This run uses the IHP SG13G2 PDK with a modified .lib file. The gates' delay, capacitance and power values were changed, so the results differ from those of the original IHP SG13G2. The other PDK files (.lef, .gds, wire RC) are unchanged.

==> src/rtl/pwm_fade_ctrl_if.sv <==
// Target-duty command channel into pwm_fade_ctrl: valid/ready with duty and step rate.
// The source owns valid/duty/rate; the sequencer answers with ready.
interface pwm_fade_ctrl_if #(
   parameter int DIV_W = 8
);
   logic             tgt_valid;
   logic [7:0]       tgt_duty;
   logic [DIV_W-1:0] tgt_rate;
   logic             tgt_ready;

   modport master (output tgt_valid, tgt_duty, tgt_rate, input tgt_ready);
   modport slave  (input tgt_valid, tgt_duty, tgt_rate, output tgt_ready);
endinterface

==> src/rtl/pwm_fade_ctrl.sv <==
// Duty-cycle sequencer for the 8-bit pwm block: ramps duty toward a commanded target
// by +/-1 on PWM period boundaries, one step every `rate` periods.
module pwm_fade_ctrl #(
   parameter int DIV_W = 8
) (
   input  logic           clk,
   input  logic           rst,
   pwm_fade_ctrl_if.slave tgt,
   input  logic           hold,
   input  logic           abort,
   output logic [7:0]     duty,
   output logic           period_start,
   output logic           busy,
   output logic           done
);
   localparam logic [DIV_W-1:0] DIV_ONE = {{(DIV_W-1){1'b0}}, 1'b1};

   typedef enum logic {IDLE, RAMP} state_t;

   typedef struct packed {
      logic [7:0]       duty;
      logic [DIV_W-1:0] rate;
   } cmd_t;

   state_t           state;
   cmd_t             cmd;
   logic [7:0]       phase;
   logic [DIV_W-1:0] div_cnt;
   logic             boundary;
   logic             accept;
   logic [7:0]       duty_step;

   // phase mirrors the pwm counter; the 255->0 edge is where din may change
   assign boundary     = (phase == 8'hFF);
   assign tgt.tgt_ready = rst && (state == IDLE);
   assign period_start = rst && (phase == 8'h00);
   assign accept       = tgt.tgt_valid && tgt.tgt_ready;

   // Saturating one-step move toward the target; never wraps past 0 or 255.
   always_comb begin
      duty_step = duty;
      if (cmd.duty > duty)
         duty_step = duty + 8'd1;
      else if (cmd.duty < duty)
         duty_step = duty - 8'd1;
   end

   always_ff @(posedge clk) begin
      if (!rst) begin
         state   <= IDLE;
         cmd     <= '0;
         phase   <= 8'h00;
         div_cnt <= '0;
         duty    <= 8'h00;
         busy    <= 1'b0;
         done    <= 1'b0;
      end else begin
         phase <= phase + 8'd1;
         done  <= 1'b0;
         case (state)
            IDLE: begin
               if (accept) begin
                  if (tgt.tgt_duty == duty) begin
                     done <= 1'b1;
                  end else begin
                     cmd.duty <= tgt.tgt_duty;
                     cmd.rate <= tgt.tgt_rate;
                     div_cnt  <= '0;
                     state    <= RAMP;
                     busy     <= 1'b1;
                  end
               end
            end
            RAMP: begin
               // abort wins over any step scheduled on the same edge
               if (abort) begin
                  state <= IDLE;
                  busy  <= 1'b0;
               end else if (boundary && !hold) begin
                  if (cmd.rate == '0) begin
                     duty  <= cmd.duty;
                     state <= IDLE;
                     busy  <= 1'b0;
                     done  <= 1'b1;
                  end else if (div_cnt == cmd.rate - DIV_ONE) begin
                     duty    <= duty_step;
                     div_cnt <= '0;
                     if (duty_step == cmd.duty) begin
                        state <= IDLE;
                        busy  <= 1'b0;
                        done  <= 1'b1;
                     end
                  end else begin
                     div_cnt <= div_cnt + DIV_ONE;
                  end
               end
            end
         endcase
      end
   end
endmodule

==> src/flat_wrapper.sv <==
// flat-port wrapper written by rule: the top's interface ports become plain ports
module pwm_fade_ctrl_flat 
#(
   parameter int DIV_W = 8
)
  (clk, rst, hold, abort, duty, period_start, busy, done, tgt_tgt_valid, tgt_tgt_duty, tgt_tgt_rate, tgt_tgt_ready);
  pwm_fade_ctrl_if #(.DIV_W(DIV_W)) tgt_i ();
  input  logic clk;
  input  logic rst;
  input  logic hold;
  input  logic abort;
  output logic [7:0] duty;
  output logic period_start;
  output logic busy;
  output logic done;
  input wire logic [$bits(tgt_i.tgt_valid)-1:0] tgt_tgt_valid;
  input wire logic [$bits(tgt_i.tgt_duty)-1:0] tgt_tgt_duty;
  input wire logic [$bits(tgt_i.tgt_rate)-1:0] tgt_tgt_rate;
  output wire logic [$bits(tgt_i.tgt_ready)-1:0] tgt_tgt_ready;
  assign tgt_i.tgt_valid = tgt_tgt_valid;
  assign tgt_i.tgt_duty = tgt_tgt_duty;
  assign tgt_i.tgt_rate = tgt_tgt_rate;
  assign tgt_tgt_ready = tgt_i.tgt_ready;
  pwm_fade_ctrl #(.DIV_W(DIV_W)) u_core (.clk(clk), .rst(rst), .tgt(tgt_i), .hold(hold), .abort(abort), .duty(duty), .period_start(period_start), .busy(busy), .done(done));
endmodule
==> config.mk <==
export PLATFORM = ihp-sg13g2
export DESIGN_NAME = pwm_fade_ctrl_flat
export DESIGN_NICKNAME = d
export VERILOG_FILES = /design/src/rtl/pwm_fade_ctrl_if.sv /design/src/rtl/pwm_fade_ctrl.sv /design/src/flat_wrapper.sv
export SDC_FILE = /design/constraint.sdc
export NUM_CORES = 1
export LEC_CHECK = 0
export BUFFER_PORTS_ARGS = -buffer_cell sg13g2_buf_2
export CAP_MARGIN = 5
export CORE_UTILIZATION = 61
export CTS_CLUSTER_SIZE = 5
export DETAILED_ROUTE_END_ITERATION = 6
export GPL_TIMING_DRIVEN = 0
export LIB_FILES = /design/modified/sg13g2_stdcell_typ_1p20V_25C.lib
export PLACE_DENSITY = 0.81
export SLEW_MARGIN = 25
export SYNTH_ARGS = -nofsm -noshare
export SYNTH_HDL_FRONTEND = slang
export SYNTH_SLANG_ARGS = --single-unit
==> constraint.sdc <==
create_clock -name clk -period 2.36 [get_ports clk]
set_clock_uncertainty 0.2 [all_clocks]
set_input_delay 0.472 -clock clk [delete_from_list [all_inputs] [get_ports clk]]
set_output_delay 0.472 -clock clk [all_outputs]
set_load 0.01 [all_outputs]
==> ihp-sg13g2_excerpts/config.mk <==
# From ihp-sg13g2/config.mk (excerpt)
# A value set with ?= is a default, which the design's own settings replace.
export DONT_USE_CELLS += \
sg13g2_lgcp_1 \
sg13g2_sighold \
sg13g2_slgcp_1 \
sg13g2_dfrbp_2
export IO_PLACER_V ?= Metal2
export IO_PLACER_H ?= Metal3
export MIN_ROUTING_LAYER    ?= Metal2
export MAX_ROUTING_LAYER    ?= Metal5
==> ihp-sg13g2_excerpts/tech.lef <==
# From ihp-sg13g2/lef/sg13g2_tech.lef (excerpt)
LAYER Metal2
  TYPE ROUTING ;
  DIRECTION VERTICAL ;
  PITCH 0.48 ;
  WIDTH 0.20 ;
END Metal2
LAYER Metal3
  TYPE ROUTING ;
  DIRECTION HORIZONTAL ;
  PITCH 0.42 ;
  WIDTH 0.20 ;
END Metal3
LAYER Metal4
  TYPE ROUTING ;
  DIRECTION VERTICAL ;
  PITCH 0.48 ;
  WIDTH 0.20 ;
END Metal4
LAYER Metal5
  TYPE ROUTING ;
  DIRECTION HORIZONTAL ;
  PITCH 0.42 ;
  WIDTH 0.20 ;
END Metal5
# From ihp-sg13g2/lef/sg13g2_stdcell.lef (excerpt)
SITE CoreSite
  CLASS CORE ;
  SIZE 0.48 BY 3.78 ;
END CoreSite
==> ihp-sg13g2_excerpts/setRC.tcl <==
# From ihp-sg13g2/setRC.tcl (excerpt)
# Resistance in kohm and capacitance in pF, per um of wire. Final timing uses extracted values instead.
set_layer_rc -layer Metal2 -resistance 2.53519E-03 -capacitance 1.69121E-04
set_layer_rc -layer Metal3 -resistance 1.54329E-03 -capacitance 1.82832E-04
set_layer_rc -layer Metal4 -resistance 6.31424E-04 -capacitance 1.66454E-04
set_layer_rc -layer Metal5 -resistance 6.84051E-04 -capacitance 8.57431E-05
set_wire_rc -signal -resistance 2.07259E-03 -capacitance 1.73072E-04
set_wire_rc -clock -resistance 2.48603E-03 -capacitance 1.44812E-04
==> ihp-sg13g2_excerpts/modified/cells.lib <==
/* Modified .lib (not the original IHP SG13G2 values) */
/* Excerpt of the modified library that the flow read. It holds, for a selection of cell families,
   the type with the most instances after synthesis of the first run. Some cells of the worst setup
   path after synthesis of the first run are included. Delay tables are given for some arcs of that
   path, cut to the rows and columns near its slews and loads. Where several tables fit an arc's
   edges, the slowest sets its delay; tables that set no delay on this path are left out. The other
   tables are samples, cut to their first index points. Everything else is left out. */
/* /design/modified/sg13g2_stdcell_typ_1p20V_25C.lib (modified) */
library (sg13g2_stdcell_typ_1p20V_25C) {
  delay_model : table_lookup;
  capacitive_load_unit (1,pf);
  leakage_power_unit : "1pW";
  time_unit : "1ns";
  voltage_unit : "1V";
  nom_voltage : 1.2;
  power_lut_template (POWER_7x7ds1) {
    variable_1 : input_transition_time;
    variable_2 : total_output_net_capacitance;
  }
  lu_table_template (TIMING_DELAY_7x7ds1) {
    variable_1 : input_net_transition;
    variable_2 : total_output_net_capacitance;
  }
  power_lut_template (passive_POWER_7x1ds1) {
    variable_1 : input_transition_time;
  }
  cell (sg13g2_a21oi_1) {
    area : 9.072;
    cell_leakage_power : 93.8711;
    pin (Y) {
      direction : "output";
      function : "!((A1*A2)+B1)";
      internal_power () {
        related_pin : "B1";
        rise_power (POWER_7x7ds1) {
          index_1 ("0.0186, 0.0966");
          index_2 ("0.001, 0.0234, 0.039");
          values ( \
            "0.0014772, 0.00177194, 0.00174475", \
            "0.00143805, 0.00160801, 0.00163964" \
          );
        }
      }
    }
    pin (A1) {
      direction : "input";
      capacitance : 0.002381;
    }
    pin (A2) {
      direction : "input";
      capacitance : 0.0024091;
    }
    pin (B1) {
      direction : "input";
      capacitance : 0.00227385;
    }
  }
  cell (sg13g2_a221oi_1) {
    area : 14.5152;
    pin (Y) {
      direction : "output";
      function : "!((A1*A2)+(B1*B2)+C1)";
      timing () {
        related_pin : "A1";
        timing_sense : negative_unate;
        timing_type : combinational;
        when : "(A2 * B1 * !B2 * !C1)";
        cell_rise (TIMING_DELAY_7x7ds1) {
          index_1 ("0.0186, 0.0966");
          index_2 ("0.001, 0.0234, 0.039");
          values ( \
            "0.0982468, 0.282762, 0.409327", \
            "0.124326, 0.310776, 0.437656" \
          );
        }
      }
    }
    pin (A1) {
      direction : "input";
      capacitance : 0.00234357;
    }
    pin (A2) {
      direction : "input";
      capacitance : 0.00237195;
    }
    pin (B1) {
      direction : "input";
      capacitance : 0.00231038;
    }
    pin (B2) {
      direction : "input";
      capacitance : 0.00238627;
    }
    pin (C1) {
      direction : "input";
      capacitance : 0.00225616;
    }
  }
  cell (sg13g2_and2_1) {
    area : 9.072;
    cell_leakage_power : 70.1811;
    pin (X) {
      direction : "output";
      function : "(A*B)";
      timing () {
        related_pin : "A";
        timing_sense : positive_unate;
        timing_type : combinational;
        cell_rise (TIMING_DELAY_7x7ds1) {
          index_1 ("0.0186, 0.0966");
          index_2 ("0.001, 0.0234");
          values ( \
            "0.0430934, 0.0878033", \
            "0.0640167, 0.109359" \
          );
        }
      }
    }
    pin (A) {
      direction : "input";
      capacitance : 0.00246628;
    }
    pin (B) {
      direction : "input";
      capacitance : 0.00246004;
    }
  }
  cell (sg13g2_buf_1) {
    area : 7.2576;
    cell_leakage_power : 52.9522;
    pin (X) {
      direction : "output";
      function : "A";
    }
    pin (A) {
      direction : "input";
      capacitance : 0.00187861;
    }
  }
  cell (sg13g2_buf_4) {
    area : 14.5152;
    pin (X) {
      direction : "output";
      function : "A";
      timing () {
        related_pin : "A";
        timing_sense : positive_unate;
        timing_type : combinational;
        cell_fall (TIMING_DELAY_7x7ds1) {
          index_1 ("0.0186, 0.0966, 0.174");
          index_2 ("0.001, 0.0936");
          values ( \
            "0.0605713, 0.122847", \
            "0.0968497, 0.160103", \
            "0.120789, 0.186066" \
          );
        }
      }
    }
    pin (A) {
      direction : "input";
      capacitance : 0.00307278;
    }
  }
  cell (sg13g2_dfrbpq_1) {
    area : 48.9888;
    cell_leakage_power : 418.623;
    pin (Q) {
      direction : "output";
      function : "IQ";
      timing () {
        related_pin : "CLK";
        timing_sense : non_unate;
        timing_type : rising_edge;
        cell_rise (TIMING_DELAY_7x7ds1) {
          index_1 ("0.0186, 0.0966");
          index_2 ("0.001, 0.0234");
          values ( \
            "0.159438, 0.225987", \
            "0.197761, 0.264896" \
          );
        }
      }
    }
    pin (CLK) {
      direction : "input";
      capacitance : 0.00202187;
      internal_power () {
        rise_power (passive_POWER_7x1ds1) {
          index_1 ("0.0186, 0.0966, 0.174");
          values ( \
            "0.00994212, 0.00959445, 0.00961821" \
          );
        }
      }
    }
    pin (D) {
      direction : "input";
      capacitance : 0.00103632;
    }
    pin (RESET_B) {
      direction : "input";
      capacitance : 0.00371326;
    }
    ff (IQ,IQN) {
      clear : "RESET_B'";
      clocked_on : "CLK";
      next_state : "D";
    }
  }
  cell (sg13g2_inv_1) {
    area : 5.4432;
    cell_leakage_power : 59.223;
    pin (Y) {
      direction : "output";
      function : "!(A)";
      timing () {
        related_pin : "A";
        timing_sense : negative_unate;
        timing_type : combinational;
        cell_fall (TIMING_DELAY_7x7ds1) {
          index_1 ("0.0186, 0.0966");
          index_2 ("0.001, 0.0234");
          values ( \
            "0.0149129, 0.0541111", \
            "0.0297632, 0.0883875" \
          );
        }
      }
    }
    pin (A) {
      direction : "input";
      capacitance : 0.00217926;
    }
  }
  cell (sg13g2_mux2_1) {
    area : 18.144;
    cell_leakage_power : 125.633;
    pin (X) {
      direction : "output";
      function : "(!S*A0)+(S*A1)";
    }
    pin (A0) {
      direction : "input";
      capacitance : 0.00222444;
    }
    pin (A1) {
      direction : "input";
      capacitance : 0.00230769;
    }
    pin (S) {
      direction : "input";
      capacitance : 0.00404025;
    }
  }
  cell (sg13g2_mux2_2) {
    area : 19.9584;
    pin (X) {
      direction : "output";
      function : "(!S*A0)+(S*A1)";
      timing () {
        related_pin : "A1";
        timing_sense : positive_unate;
        timing_type : combinational;
        cell_fall (TIMING_DELAY_7x7ds1) {
          index_1 ("0.0186, 0.0966, 0.174");
          index_2 ("0.001, 0.0468");
          values ( \
            "0.117097, 0.20561", \
            "0.1503, 0.239162", \
            "0.178017, 0.268907" \
          );
        }
      }
    }
    pin (A0) {
      direction : "input";
      capacitance : 0.00221766;
    }
    pin (A1) {
      direction : "input";
      capacitance : 0.00230022;
    }
    pin (S) {
      direction : "input";
      capacitance : 0.00403374;
    }
  }
  cell (sg13g2_nand2_1) {
    area : 7.2576;
    cell_leakage_power : 45.4975;
    pin (Y) {
      direction : "output";
      function : "!(A*B)";
      timing () {
        related_pin : "A";
        timing_sense : negative_unate;
        timing_type : combinational;
        cell_rise (TIMING_DELAY_7x7ds1) {
          index_1 ("0.0186, 0.0966, 0.174");
          index_2 ("0.001, 0.0234, 0.039");
          values ( \
            "0.0174929, 0.0668824, 0.100174", \
            "0.0336533, 0.099725, 0.134204", \
            "0.0417181, 0.125747, 0.164344" \
          );
        }
      }
      internal_power () {
        related_pin : "B";
        rise_power (POWER_7x7ds1) {
          index_1 ("0.0186, 0.0966, 0.174");
          index_2 ("0.001, 0.0234");
          values ( \
            "0.00128516, 0.00138236", \
            "0.00118465, 0.00129268", \
            "0.0012613, 0.00125205" \
          );
        }
      }
    }
    pin (A) {
      direction : "input";
      capacitance : 0.0026262;
    }
    pin (B) {
      direction : "input";
      capacitance : 0.00271009;
    }
  }
  cell (sg13g2_nor2_1) {
    area : 7.2576;
    cell_leakage_power : 37.3156;
    pin (Y) {
      direction : "output";
      function : "!(A+B)";
      timing () {
        related_pin : "A";
        timing_sense : negative_unate;
        timing_type : combinational;
        cell_rise (TIMING_DELAY_7x7ds1) {
          index_1 ("0.0186, 0.0966");
          index_2 ("0.001, 0.0234");
          values ( \
            "0.0289441, 0.119313", \
            "0.0452713, 0.140788" \
          );
        }
      }
    }
    pin (A) {
      direction : "input";
      capacitance : 0.00212848;
    }
    pin (B) {
      direction : "input";
      capacitance : 0.00204334;
    }
  }
  cell (sg13g2_o21ai_1) {
    area : 9.072;
    cell_leakage_power : 56.988;
    pin (Y) {
      direction : "output";
      function : "!((A1+A2)*B1)";
      timing () {
        related_pin : "A2";
        timing_sense : negative_unate;
        timing_type : combinational;
        cell_fall (TIMING_DELAY_7x7ds1) {
          index_1 ("0.0966, 0.174");
          index_2 ("0.001, 0.0234, 0.039");
          values ( \
            "0.0513038, 0.138368, 0.191681", \
            "0.0617225, 0.162075, 0.217915" \
          );
        }
      }
    }
    pin (A1) {
      direction : "input";
      capacitance : 0.00300068;
    }
    pin (A2) {
      direction : "input";
      capacitance : 0.00297313;
    }
    pin (B1) {
      direction : "input";
      capacitance : 0.00285657;
    }
  }
  cell (sg13g2_or4_1) {
    area : 14.5152;
    cell_leakage_power : 101.769;
    pin (X) {
      direction : "output";
      function : "(A+B+C+D)";
      timing () {
        related_pin : "C";
        timing_sense : positive_unate;
        timing_type : combinational;
        cell_fall (TIMING_DELAY_7x7ds1) {
          index_1 ("0.0186, 0.0966, 0.174");
          index_2 ("0.001, 0.0234");
          values ( \
            "0.119691, 0.182071", \
            "0.138143, 0.200983", \
            "0.153526, 0.216981" \
          );
        }
      }
    }
    pin (A) {
      direction : "input";
      capacitance : 0.00243258;
    }
    pin (B) {
      direction : "input";
      capacitance : 0.00234732;
    }
    pin (C) {
      direction : "input";
      capacitance : 0.00231653;
    }
    pin (D) {
      direction : "input";
      capacitance : 0.00223935;
    }
  }
  cell (sg13g2_tiehi) {
    area : 7.2576;
    cell_leakage_power : 55.1628;
    pin (L_HI) {
      direction : "output";
      function : "1";
    }
  }
  cell (sg13g2_xor2_1) {
    area : 14.5152;
    cell_leakage_power : 97.953;
    pin (X) {
      direction : "output";
      function : "(A^B)";
      timing () {
        related_pin : "B";
        timing_sense : positive_unate;
        timing_type : combinational;
        when : "!A";
        cell_fall (TIMING_DELAY_7x7ds1) {
          index_1 ("0.0186, 0.0966, 0.174");
          index_2 ("0.001, 0.0234, 0.039");
          values ( \
            "0.0550559, 0.0964757, 0.120406", \
            "0.076281, 0.118683, 0.142818", \
            "0.0907344, 0.134203, 0.158627" \
          );
        }
      }
    }
    pin (A) {
      direction : "input";
      capacitance : 0.00436641;
    }
    pin (B) {
      direction : "input";
      capacitance : 0.00390306;
    }
  }
}
The following results are with the modified .lib, not the original.
-- Word-level counts from Yosys, hierarchy flattened
Cells that the tools add are included.
- equality and inequality tests: 12
- add/subtract/negate cells: 5
- multiplexer cells: 35
- bitwise operators: 3
- order comparisons: 2
- reduce and logical (&&, ||, !) cells: 12
- operators by type and width (operator ; count):
    8-bit two-way mux ; 10
    8-bit by 1-bit adder with 8-bit output, second input constant ; 3
    8-bit equality test ; 3
    1-bit two-way mux ; 21
    8-bit zero test ; 2
    8-bit one-hot mux with 2 select lines ; 1
    8-bit by 1-bit subtractor with 8-bit output, second input constant ; 2
    5-bit AND reduction ; 2
    8-bit equality test, second input constant ; 1
    8-bit greater-than comparator ; 1
    8-bit < comparator ; 1
    2-bit inequality test, second input constant ; 4
    4-bit inequality test, second input constant ; 2
    1-bit one-hot mux with 2 select lines ; 3
    1-bit logical AND ; 4
    4-bit AND reduction ; 1
    3-bit inequality test, second input constant ; 1
    1-bit inverter ; 3
    3-bit AND reduction ; 1
    2-bit by 1-bit inequality test with 1-bit output, second input constant ; 1
    2-bit nonzero test ; 1
    1-bit zero test ; 1
- input bits: 21
- register bits after elaboration: 43

-- Logic depth before layout (Yosys ltp)
Gate-level depths: netlist of the first run.
- word-level depth: 10
- depth in mapped cells: 12
- depth with buffers taken out: 9

-- Worst setup path after synthesis of the first run
OpenSTA, ideal clock, no wires.
- path type: register to register
- start point: register u_core.duty[4]
- end point: register u_core.done
- stages on the path, launching flop included: 13
- library setup time: 124 ps
- arrival time: 1298 ps
- setup slack: 738 ps
- period minus slack after synthesis: 1622 ps
- path through: dfrbpq_1 -> buf_8 -> inv_1 -> a221oi_1 -> o21ai_1 -> a221oi_1 -> buf_2 -> a221oi_1 -> buf_4 -> mux2_2 -> xor2_1 -> or4_1 -> a21oi_2
- longest elaborated chain between the ends: 10
- RTL lines (item ; RTL line ; text):
    from (decl) ; pwm_fade_ctrl.sv:11 ; output logic [7:0] duty,
    from (signal assigned) ; pwm_fade_ctrl.sv:81 ; duty <= cmd.duty;
    from (signal assigned) ; pwm_fade_ctrl.sv:86 ; duty <= duty_step;
    8-bit by 1-bit subtractor with 8-bit output or 8-bit < comparator (tied branches) ; pwm_fade_ctrl.sv:45, pwm_fade_ctrl.sv:44 ;
    8-bit two-way mux ; pwm_fade_ctrl.sv:44 ; else if (cmd.duty < duty)
    8-bit two-way mux ; pwm_fade_ctrl.sv:42 ; if (cmd.duty > duty)
    8-bit equality test ; pwm_fade_ctrl.sv:88 ; if (duty_step == cmd.duty) begin
    1-bit two-way mux ; pwm_fade_ctrl.sv:88 ;
    1-bit two-way mux ; pwm_fade_ctrl.sv:85 ; end else if (div_cnt == cmd.rate - DIV_ONE) begin
    1-bit two-way mux ; pwm_fade_ctrl.sv:80 ; if (cmd.rate == '0) begin
    1-bit two-way mux ; pwm_fade_ctrl.sv:79 ; end else if (boundary && !hold) begin
    1-bit two-way mux ; pwm_fade_ctrl.sv:76 ; if (abort) begin
    1-bit one-hot mux with 2 select lines * ; pwm_fade_ctrl.sv:60 ; case (state)
    to (signal assigned) ; pwm_fade_ctrl.sv:59 ; done <= 1'b0;
    to (signal assigned) ; pwm_fade_ctrl.sv:64 ; done <= 1'b1;
    to (signal assigned) ; pwm_fade_ctrl.sv:84 ; done <= 1'b1;
    to (decl) ; pwm_fade_ctrl.sv:14 ; output logic done
Mark *: on every way between the ends. The rest lies on a longest branch, timed or not.
A chain may end at the register's enable or synchronous reset.

-- Worst setup path in the final report of the first run
- start point: register u_core.duty[5]
- end point: register u_core.done
The elaborated chain is that of the path after synthesis.

-- Cells and area after synthesis of the first run, for the excerpt's cell types
- cells by type (cell type ; count ; total area (µm²)):
    nand2_1 ; 55 ; 399.2
    a21oi_1 ; 44 ; 399.2
    dfrbpq_1 ; 43 ; 2106.5
    nor2_1 ; 39 ; 283.0
    o21ai_1 ; 30 ; 272.2
    buf_1 ; 23 ; 166.9
    xor2_1 ; 21 ; 304.8
    inv_1 ; 16 ; 87.1
    and2_1 ; 12 ; 108.9
    buf_4 ; 8 ; 116.1
    a221oi_1 ; 7 ; 101.6
    mux2_1 ; 4 ; 72.6
    or4_1 ; 3 ; 43.5
    mux2_2 ; 1 ; 20.0
    tiehi ; 1 ; 7.3
    other types (18) ; 130 ; 1442.1
    total ; 437 ; 5931.0

-- Cell delays on the worst setup path before layout of the first run
OpenSTA, ideal clock, no wires.
- path type: register to register
- launch clock arrival: 0.0000 ns
- arc by arc (cell type ; pins ; edge in and out ; input transition (ns) ; fanout ; load (pF) ; arc delay (ns) ; output arrival (ns)):
    dfrbpq_1 ; CLK -> Q ; rise -> rise ; 0.0000 ; 2 ; 0.0172 ; 0.1984 ; 0.1984
    buf_8 ; A -> X ; rise -> rise ; 0.0810 ; 9 ; 0.0244 ; 0.0926 ; 0.2910
    inv_1 ; A -> Y ; rise -> fall ; 0.0276 ; 3 ; 0.0086 ; 0.0306 ; 0.3216
    a221oi_1 ; A2 -> Y ; fall -> rise ; 0.0254 ; 2 ; 0.0052 ; 0.1463 ; 0.4679
    o21ai_1 ; A2 -> Y ; rise -> fall ; 0.1240 ; 1 ; 0.0024 ; 0.0606 ; 0.5285
    a221oi_1 ; A1 -> Y ; fall -> rise ; 0.0315 ; 1 ; 0.0022 ; 0.1125 ; 0.6410
    buf_2 ; A -> X ; rise -> rise ; 0.0900 ; 6 ; 0.0153 ; 0.1092 ; 0.7502
    a221oi_1 ; B2 -> Y ; rise -> fall ; 0.0439 ; 1 ; 0.0029 ; 0.0626 ; 0.8129
    buf_4 ; A -> X ; fall -> fall ; 0.0666 ; 5 ; 0.0113 ; 0.0899 ; 0.9027
    mux2_2 ; A1 -> X ; fall -> fall ; 0.0247 ; 3 ; 0.0089 ; 0.1351 ; 1.0378
    xor2_1 ; B -> X ; fall -> fall ; 0.0455 ; 2 ; 0.0064 ; 0.0724 ; 1.1102
    or4_1 ; C -> X ; fall -> fall ; 0.0418 ; 1 ; 0.0047 ; 0.1356 ; 1.2458
    a21oi_2 ; A2 -> Y ; fall -> rise ; 0.0343 ; 1 ; 0.0010 ; 0.0521 ; 1.2978
- arrival time: 1.2978 ns
- required time: 2.0360 ns
- setup slack: 0.7382 ns

The following results are with the modified .lib, not the original.
==> impl_metrics.csv, run 1 <==
group,metric,value,unit
status,outcome,"finished clean",
critical_path,arrival,1960,ps
floorplan,die_h,134,um
yosys,synth_flop_cell,"dfrbpq_1",
timing,rsz0062_at_grt,"false",
floorplan,core,9250,sq um
clock_network,clock_path_buffers,2,
clock_network,cts_hold_buf,0,
route,ant_nets,0,
critical_path,required,2250,ps
route,via_per_inst,6.09,
power_and_ir_drop,p_leak,137,nW
floorplan,start_util,64.1,%
route,wl_metal3,4820,um
critical_path,startpoint_type,"flip-flop",
yosys,syn_avg_cell_area,13.6,sq um
final_layout,fin_cells,546,
timing,final-max-slew-violation-count,0,
timing,tns,0,ps
floorplan,pin_count,33,
global_route,grt_first_pass_wirelength,19400,um
power_and_ir_drop,ir_drop,0.00376,V
yosys,synth_top_area_share,35.5,%
timing,fin_crit,2060,ps
global_route,grt_pass1_vias,3184,
floorplan,tap_cells,0,
placement,globalplace.congestion,0.477,
route,num_vias,3327,
global_route,grt.total_usage,9.58,%
min_path,hp-class,"reg2reg",
route,drc,0,
floorplan,dieArea,17900,sq um
clock_network,htreeDepth,3,
placement,hpwl,9660,um
clock_network,clk_pin_slew_worst_paths,40,ps
clock_network,cts_tree,"built",
yosys,ys_seq_elements,43,
timing,period_share,87.5,%
yosys,syn_inst,437,
timing,timing.fmax,485,MHz
floorplan,die_x,134,um
yosys,synth_common_cells,"55 x nand2_1, 44 x a21oi_1, 43 x dfrbpq_1",
clock_network,root_buffer,"buf_4",
floorplan,fp-row-count,25,
placement,io_buffer_count,32,
route,wl_per_cell,22.0,um
global_route,grt_max_degree,9,
global_route,grt-ovfl-total,0,
timing,slew_headroom,89.1,%
yosys,syn_area,5930,sq um
critical_path,crit_fanout,8,
clock_network,cts_setup_buffers,0,
yosys,synth.most_common_cell,"nand2_1",
clock_network,clock_sinks,43,
critical_path,cp-end-kind,"flip-flop",
clock_network,clkLatencyLatePin,210,ps
final_layout,syn_to_final_growth,15.6,%
timing,hold_viol_final,0,
route,dr.first_iter.drc_count,211,
power_and_ir_drop,power-per-cell-area,209,nW/um^2
route,postRouteWirelength,12000,um
final_layout,final_nets,564,
yosys,ys_seq_area_share,35.5,%
clock_network,cts_resized,0,
yosys,yosys.area.top_type,"dfrbpq_1",
global_route,antenna_found_initial,0,
route,first_pass_iters,5,
final_layout,drive_gt1_share,13.0,%
route,wl_metal4,654,um
placement,dp_cells,532,
timing,worst_pin_slew,274,ps
yosys,yosys-top-cells-area,"dfrbpq_1 36%, nand2_1 6.7%, a21oi_1 6.7%",
route,wl_metal2,6530,um
clock_network,numCtsBuffers,9,
final_layout,diodes,0,
timing,setup_viol,0,
yosys,ys_warn_count,1,
timing,fanout_violations,0,
job,drv_cap,0,
critical_path,critical_path_class,"reg2reg",
yosys,ys_types,33,
==> path summary, 6_finish.rpt <==
kind,from,depth (start not counted),slack [ps],endpoint
max,u_core.duty[5]$_SDFFE_PN0P_,12,300,u_core.done$_SDFF_PN0_
min,u_core.phase[0]$_SDFF_PN0_,1,90,u_core.phase[0]$_SDFF_PN0_
max reg2reg,u_core.duty[5]$_SDFFE_PN0P_,12,300,u_core.done$_SDFF_PN0_
min reg2reg,u_core.phase[0]$_SDFF_PN0_,1,90,u_core.phase[0]$_SDFF_PN0_
==> through the flow <==
stage	setup slack (ps)	power (mW)	hold slack (ps)	cell area, sq um	util, %
detailed placement	272	1.17	83.4	6680	72.2
CTS	365	1.43	89.8	6850	74.1
global placement	460	1.15	73.4	6530	70.5
floorplan	738	1.10	52.0	6240	-
global route	176	1.49	113	6850	74.1
finish	296	1.43	87.4	6850	74.1
==> sequential cells by signal, indices dropped and copies added, names as in the netlist <==
register        count
u_core.cmd         16
u_core.div_cnt      8
u_core.duty         8
u_core.phase        8
u_core.busy         1
u_core.done         1
u_core.state        1
==> logic make-up (layout without fill, tap and decap cells) <==
family | Yosys count | after routing | synth area share (%)
AO/OA/AOI/OAI | 99 | 99 | 16.7
XOR/XNOR | 32 | 32 | 7.83
buffers and inverters | 57 | 124 | 8.26
flip-flops | 43 | 43 | 35.5
multiplexers | 5 | 5 | 1.56
other | 1 | 43 | 0.122
AND/OR/NAND/NOR | 200 | 200 | 30.0
==> power by group <==
group	switching [mW]	total, mW	internal [mW]
clock network	0.145	0.262	0.117
logic	0.156	0.252	0.0964
registers	0.00830	0.916	0.908
total	0.309	1.43	1.12
==> layout by cell type (no fill, tap or decap) <==
cell and n:
buf_2 45, o21ai_1 30, nand2b_1 12, nor3_1 11, nor2b_1 13, nand2_1 55, nor2_2 1, nand3b_1 7
or3_1 1, nand3_1 17, buf_1 44, xor2_1 21, nor4_1 8, and3_1 5, and2_1 12, a21oi_2 2
a221oi_1 7, xnor2_1 11, a21oi_1 44, inv_1 16, a21o_1 8, buf_4 17, mux2_1 4, or4_1 3
nand4_1 10, a22oi_1 8, or2_1 3, tiehi 43, nor4_2 3, buf_8 2, nor2_1 39, mux2_2 1
dfrbpq_1 43
==> routing by layer <==
layer   track usage, %  vias to the layer above  share of wire (%)
Metal4           0.105                        5                5.4
Metal3            13.3                      138                 40
Metal2            26.6                     1485                 54
Metal1               -                     1699                  -
Metal5               0                        -               0.15
==> final cells by class <==
type | instances | area [sq um]
timing repair buffer | 53 | 443
inverter | 16 | 87.1
fill | 503 | 2400
sequential | 43 | 2110
buffer | 41 | 403
tie | 43 | 312
clock buffer | 14 | 176
multi-input combinational | 336 | 3330
==> worst max-delay path: stages, from the launching register on <==
cell and delay [ps]:
dfrbpq_1 190, buf_4 90, buf_1 150, xor2_1 90, nor3_1 230, nand4_1 230
buf_4 140, buf_1 130, a21oi_1 100, a221oi_1 80, a21o_1 120, or4_1 150
a21oi_2 50
Power figures use the tool's default switching activity.
==> inputs of run 2 (changes only) <==
Settings changed: CORE_UTILIZATION 61 to 60, PLACE_DENSITY 0.81 to 0.8.
The following results are with the modified .lib, not the original.
==> run 2 against run 1 <==
- combinational power shrank 2%
- die area increased by 1.2%
- critical path depth is 2 higher
- sequential share of layout area stayed put
- non-clock buffer count did not move
- sequential cell count unchanged
- core utilization decreased by 0.72 points
- clock power up 2%
- setup slack barely moved
- worst hold slack better by 3.2 ps
- final cell count stayed put
- global-route usage shrank 0.28 points
- critical path type unchanged
==> impl_metrics.csv, run 2 (synthesis results as in run 1) <==
group,metric,value,unit
status,outcome,"finished clean",
timing,final-max-slew-violation-count,0,
final_layout,fin_cells,546,
placement,dp_cells,532,
timing,slew_headroom,90.4,%
job,drv_cap,0,
critical_path,cp-end-kind,"flip-flop",
critical_path,r2r_start,"u_core.duty[4]$_SDFFE_PN0P_",
global_route,antenna_found_initial,0,
clock_network,clock_sinks,43,
floorplan,start_util,63.5,%
timing,fin_crit,2060,ps
floorplan,die_x,134,um
placement,hpwl,9560,um
timing,setup_ws,296,ps
final_layout,layout_common_cells,"55 x nand2_1, 45 x buf_2, 44 x buf_1, 44 x a21oi_1",
power_and_ir_drop,comb_power_share,17.3,%
timing,tns,0,ps
critical_path,required,2250,ps
critical_path,ff2ff_setup_slack,300,ps
floorplan,dieArea,18100,sq um
critical_path,startpoint_type,"flip-flop",
critical_path,r2r-end,"u_core.duty[2]$_SDFFE_PN0P_",
min_path,worstHoldPathCells,1,
final_layout,final_common_cell,"nand2_1",
final_layout,drive_gt1_share,13.0,%
clock_network,numCtsBuffers,9,
route,num_vias,3222,
power_and_ir_drop,p_total,1.43,mW
final_layout,multi_input_comb_area,3330,sq um
floorplan,die_h,134,um
clock_network,htreeDepth,3,
floorplan,pin_count,33,
timing,period_share,87.5,%
route,dr.first_iter.drc_count,280,
clock_network,cts_tree,"built",
critical_path,critical_path_class,"reg2reg",
power_and_ir_drop,p_int,1.12,mW
final_layout,largest_register_ffs,16,
global_route,grt_first_pass_wirelength,19100,um
timing,hold_viol_final,0,
placement,globalplace.congestion,0.495,
clock_network,cts_hold_buf,0,
route,drc,0,
power_and_ir_drop,swShare,21.6,%
final_layout,ff_latch_area,2110,sq um
clock_network,root_buffer,"buf_4",
critical_path,reg2regPathDepth,14,
final_layout,syn_to_final_growth,15.6,%
clock_network,clk_pin_slew_worst_paths,50,ps
final_layout,diodes,0,
power_and_ir_drop,p_leak,148,nW
route,wl_per_cell,21.7,um
timing,worst_pin_slew,241,ps
floorplan,fp-row-count,25,
placement,pre_cts_slack,323,ps
route,ant_nets,0,
power_and_ir_drop,switchingPower,0.309,mW
route,first_pass_iters,4,
timing,rsz0062_at_grt,"false",
global_route,grt.total_usage,9.30,%
timing,fanout_violations,0,
route,via_per_inst,5.90,
clock_network,cts_resized,0,
min_path,hold_end,"u_core.phase[0]$_SDFF_PN0_",
critical_path,crit_fanout,8,
min_path,hp-start,"u_core.phase[0]$_SDFF_PN0_",
clock_network,clkLatencyLatePin,220,ps
final_layout,nFillCells,469,
timing,timing.fmax,485,MHz
power_and_ir_drop,ir_drop,0.00206,V
global_route,grt_max_degree,9,
floorplan,tap_cells,0,
critical_path,arrival,1960,ps
floorplan,core,9340,sq um
min_path,hp-class,"reg2reg",
placement,io_buffer_count,32,
global_route,grt_pass1_vias,3197,
power_and_ir_drop,power-per-cell-area,209,nW/um^2
clock_network,clock_path_buffers,2,
clock_network,cts_setup_buffers,0,
final_layout,max_flop_register,"u_core.cmd",
timing,setup_viol,0,
power_and_ir_drop,p_clk_share,18.6,%
route,postRouteWirelength,11800,um
power_and_ir_drop,sequentialPowerShare,64.1,%
final_layout,final_nets,564,
global_route,grt-ovfl-total,0,
## run 2: cell counts in the layout (fill, tap and decap cells not counted)
No cell type changed its count.
## run 2: metal layers
metal / vias to the layer above / GRT usage [%] / wire [um] / part of all wire [%]
Metal5: - / 0 / 32 / 0.27
Metal3: 122 / 15.7 / 5480 / 46
Metal2: 1400 / 22.1 / 5760 / 49
Metal4: 4 / 0.0782 / 566 / 4.8
Metal1: 1696 / - / - / -
## run 2: how the worst max path moves through the flow
stage                           startpoint                     endpoint  slack [ps]
3_3_place_gp               tgt_tgt_duty[3]  u_core.cmd[11]$_SDFFE_PN0P_         480
3_5_place_dp               tgt_tgt_duty[3]  u_core.cmd[10]$_SDFFE_PN0P_         320
2_1_floorplan  u_core.duty[4]$_SDFFE_PN0P_       u_core.done$_SDFF_PN0_         740
6_report       u_core.duty[4]$_SDFFE_PN0P_  u_core.duty[2]$_SDFFE_PN0P_         300
4_1_cts        u_core.duty[4]$_SDFFE_PN0P_     u_core.busy$_SDFFE_PN0P_         310
5_1_grt        u_core.duty[5]$_SDFFE_PN0P_       u_core.done$_SDFF_PN0_         120
## run 2: critical path: stages (launching register included)
cell	delay [ps]
dfrbpq_1	200
buf_8	70
buf_1	160
inv_1	70
a221oi_1	170
o21ai_1	70
a221oi_1	150
buf_2	140
buf_4	100
buf_1	160
mux2_1	230
a22oi_1	80
inv_1	30
a22oi_1	90
nor2_1	30
## run 2: area by class of cell
type / instances / area share, %
multi-input cells: 336 / 48.5
flip-flops and latches: 43 / 30.7
repair buffers: 53 / 6.46
plain buffers: 41 / 5.88
tie cells: 43 / 4.55
clock buffers: 14 / 2.57
inverters: 16 / 1.27
## run 2: power by group through the flow
stage               clock network, mW  logic, mW  registers, mW
finish                          0.267      0.247          0.916
CTS                             0.277      0.243          0.916
global route                    0.306      0.279          0.917
global placement                    0      0.225          0.926
floorplan                           0      0.171          0.924
detailed placement                  0      0.241          0.927
## run 2: metrics by stage
stage | instance area (sq um) | hold slack [ps] | utilization, %
3_5_place_dp | 6680 | 84.2 | 71.5
5_1_grt | 6850 | 113 | 73.4
2_1_floorplan | 6240 | 52.0 | -
4_1_cts | 6850 | 94.9 | 73.4
3_3_place_gp | 6530 | 80.3 | 69.8
6_report | 6850 | 90.7 | 73.4
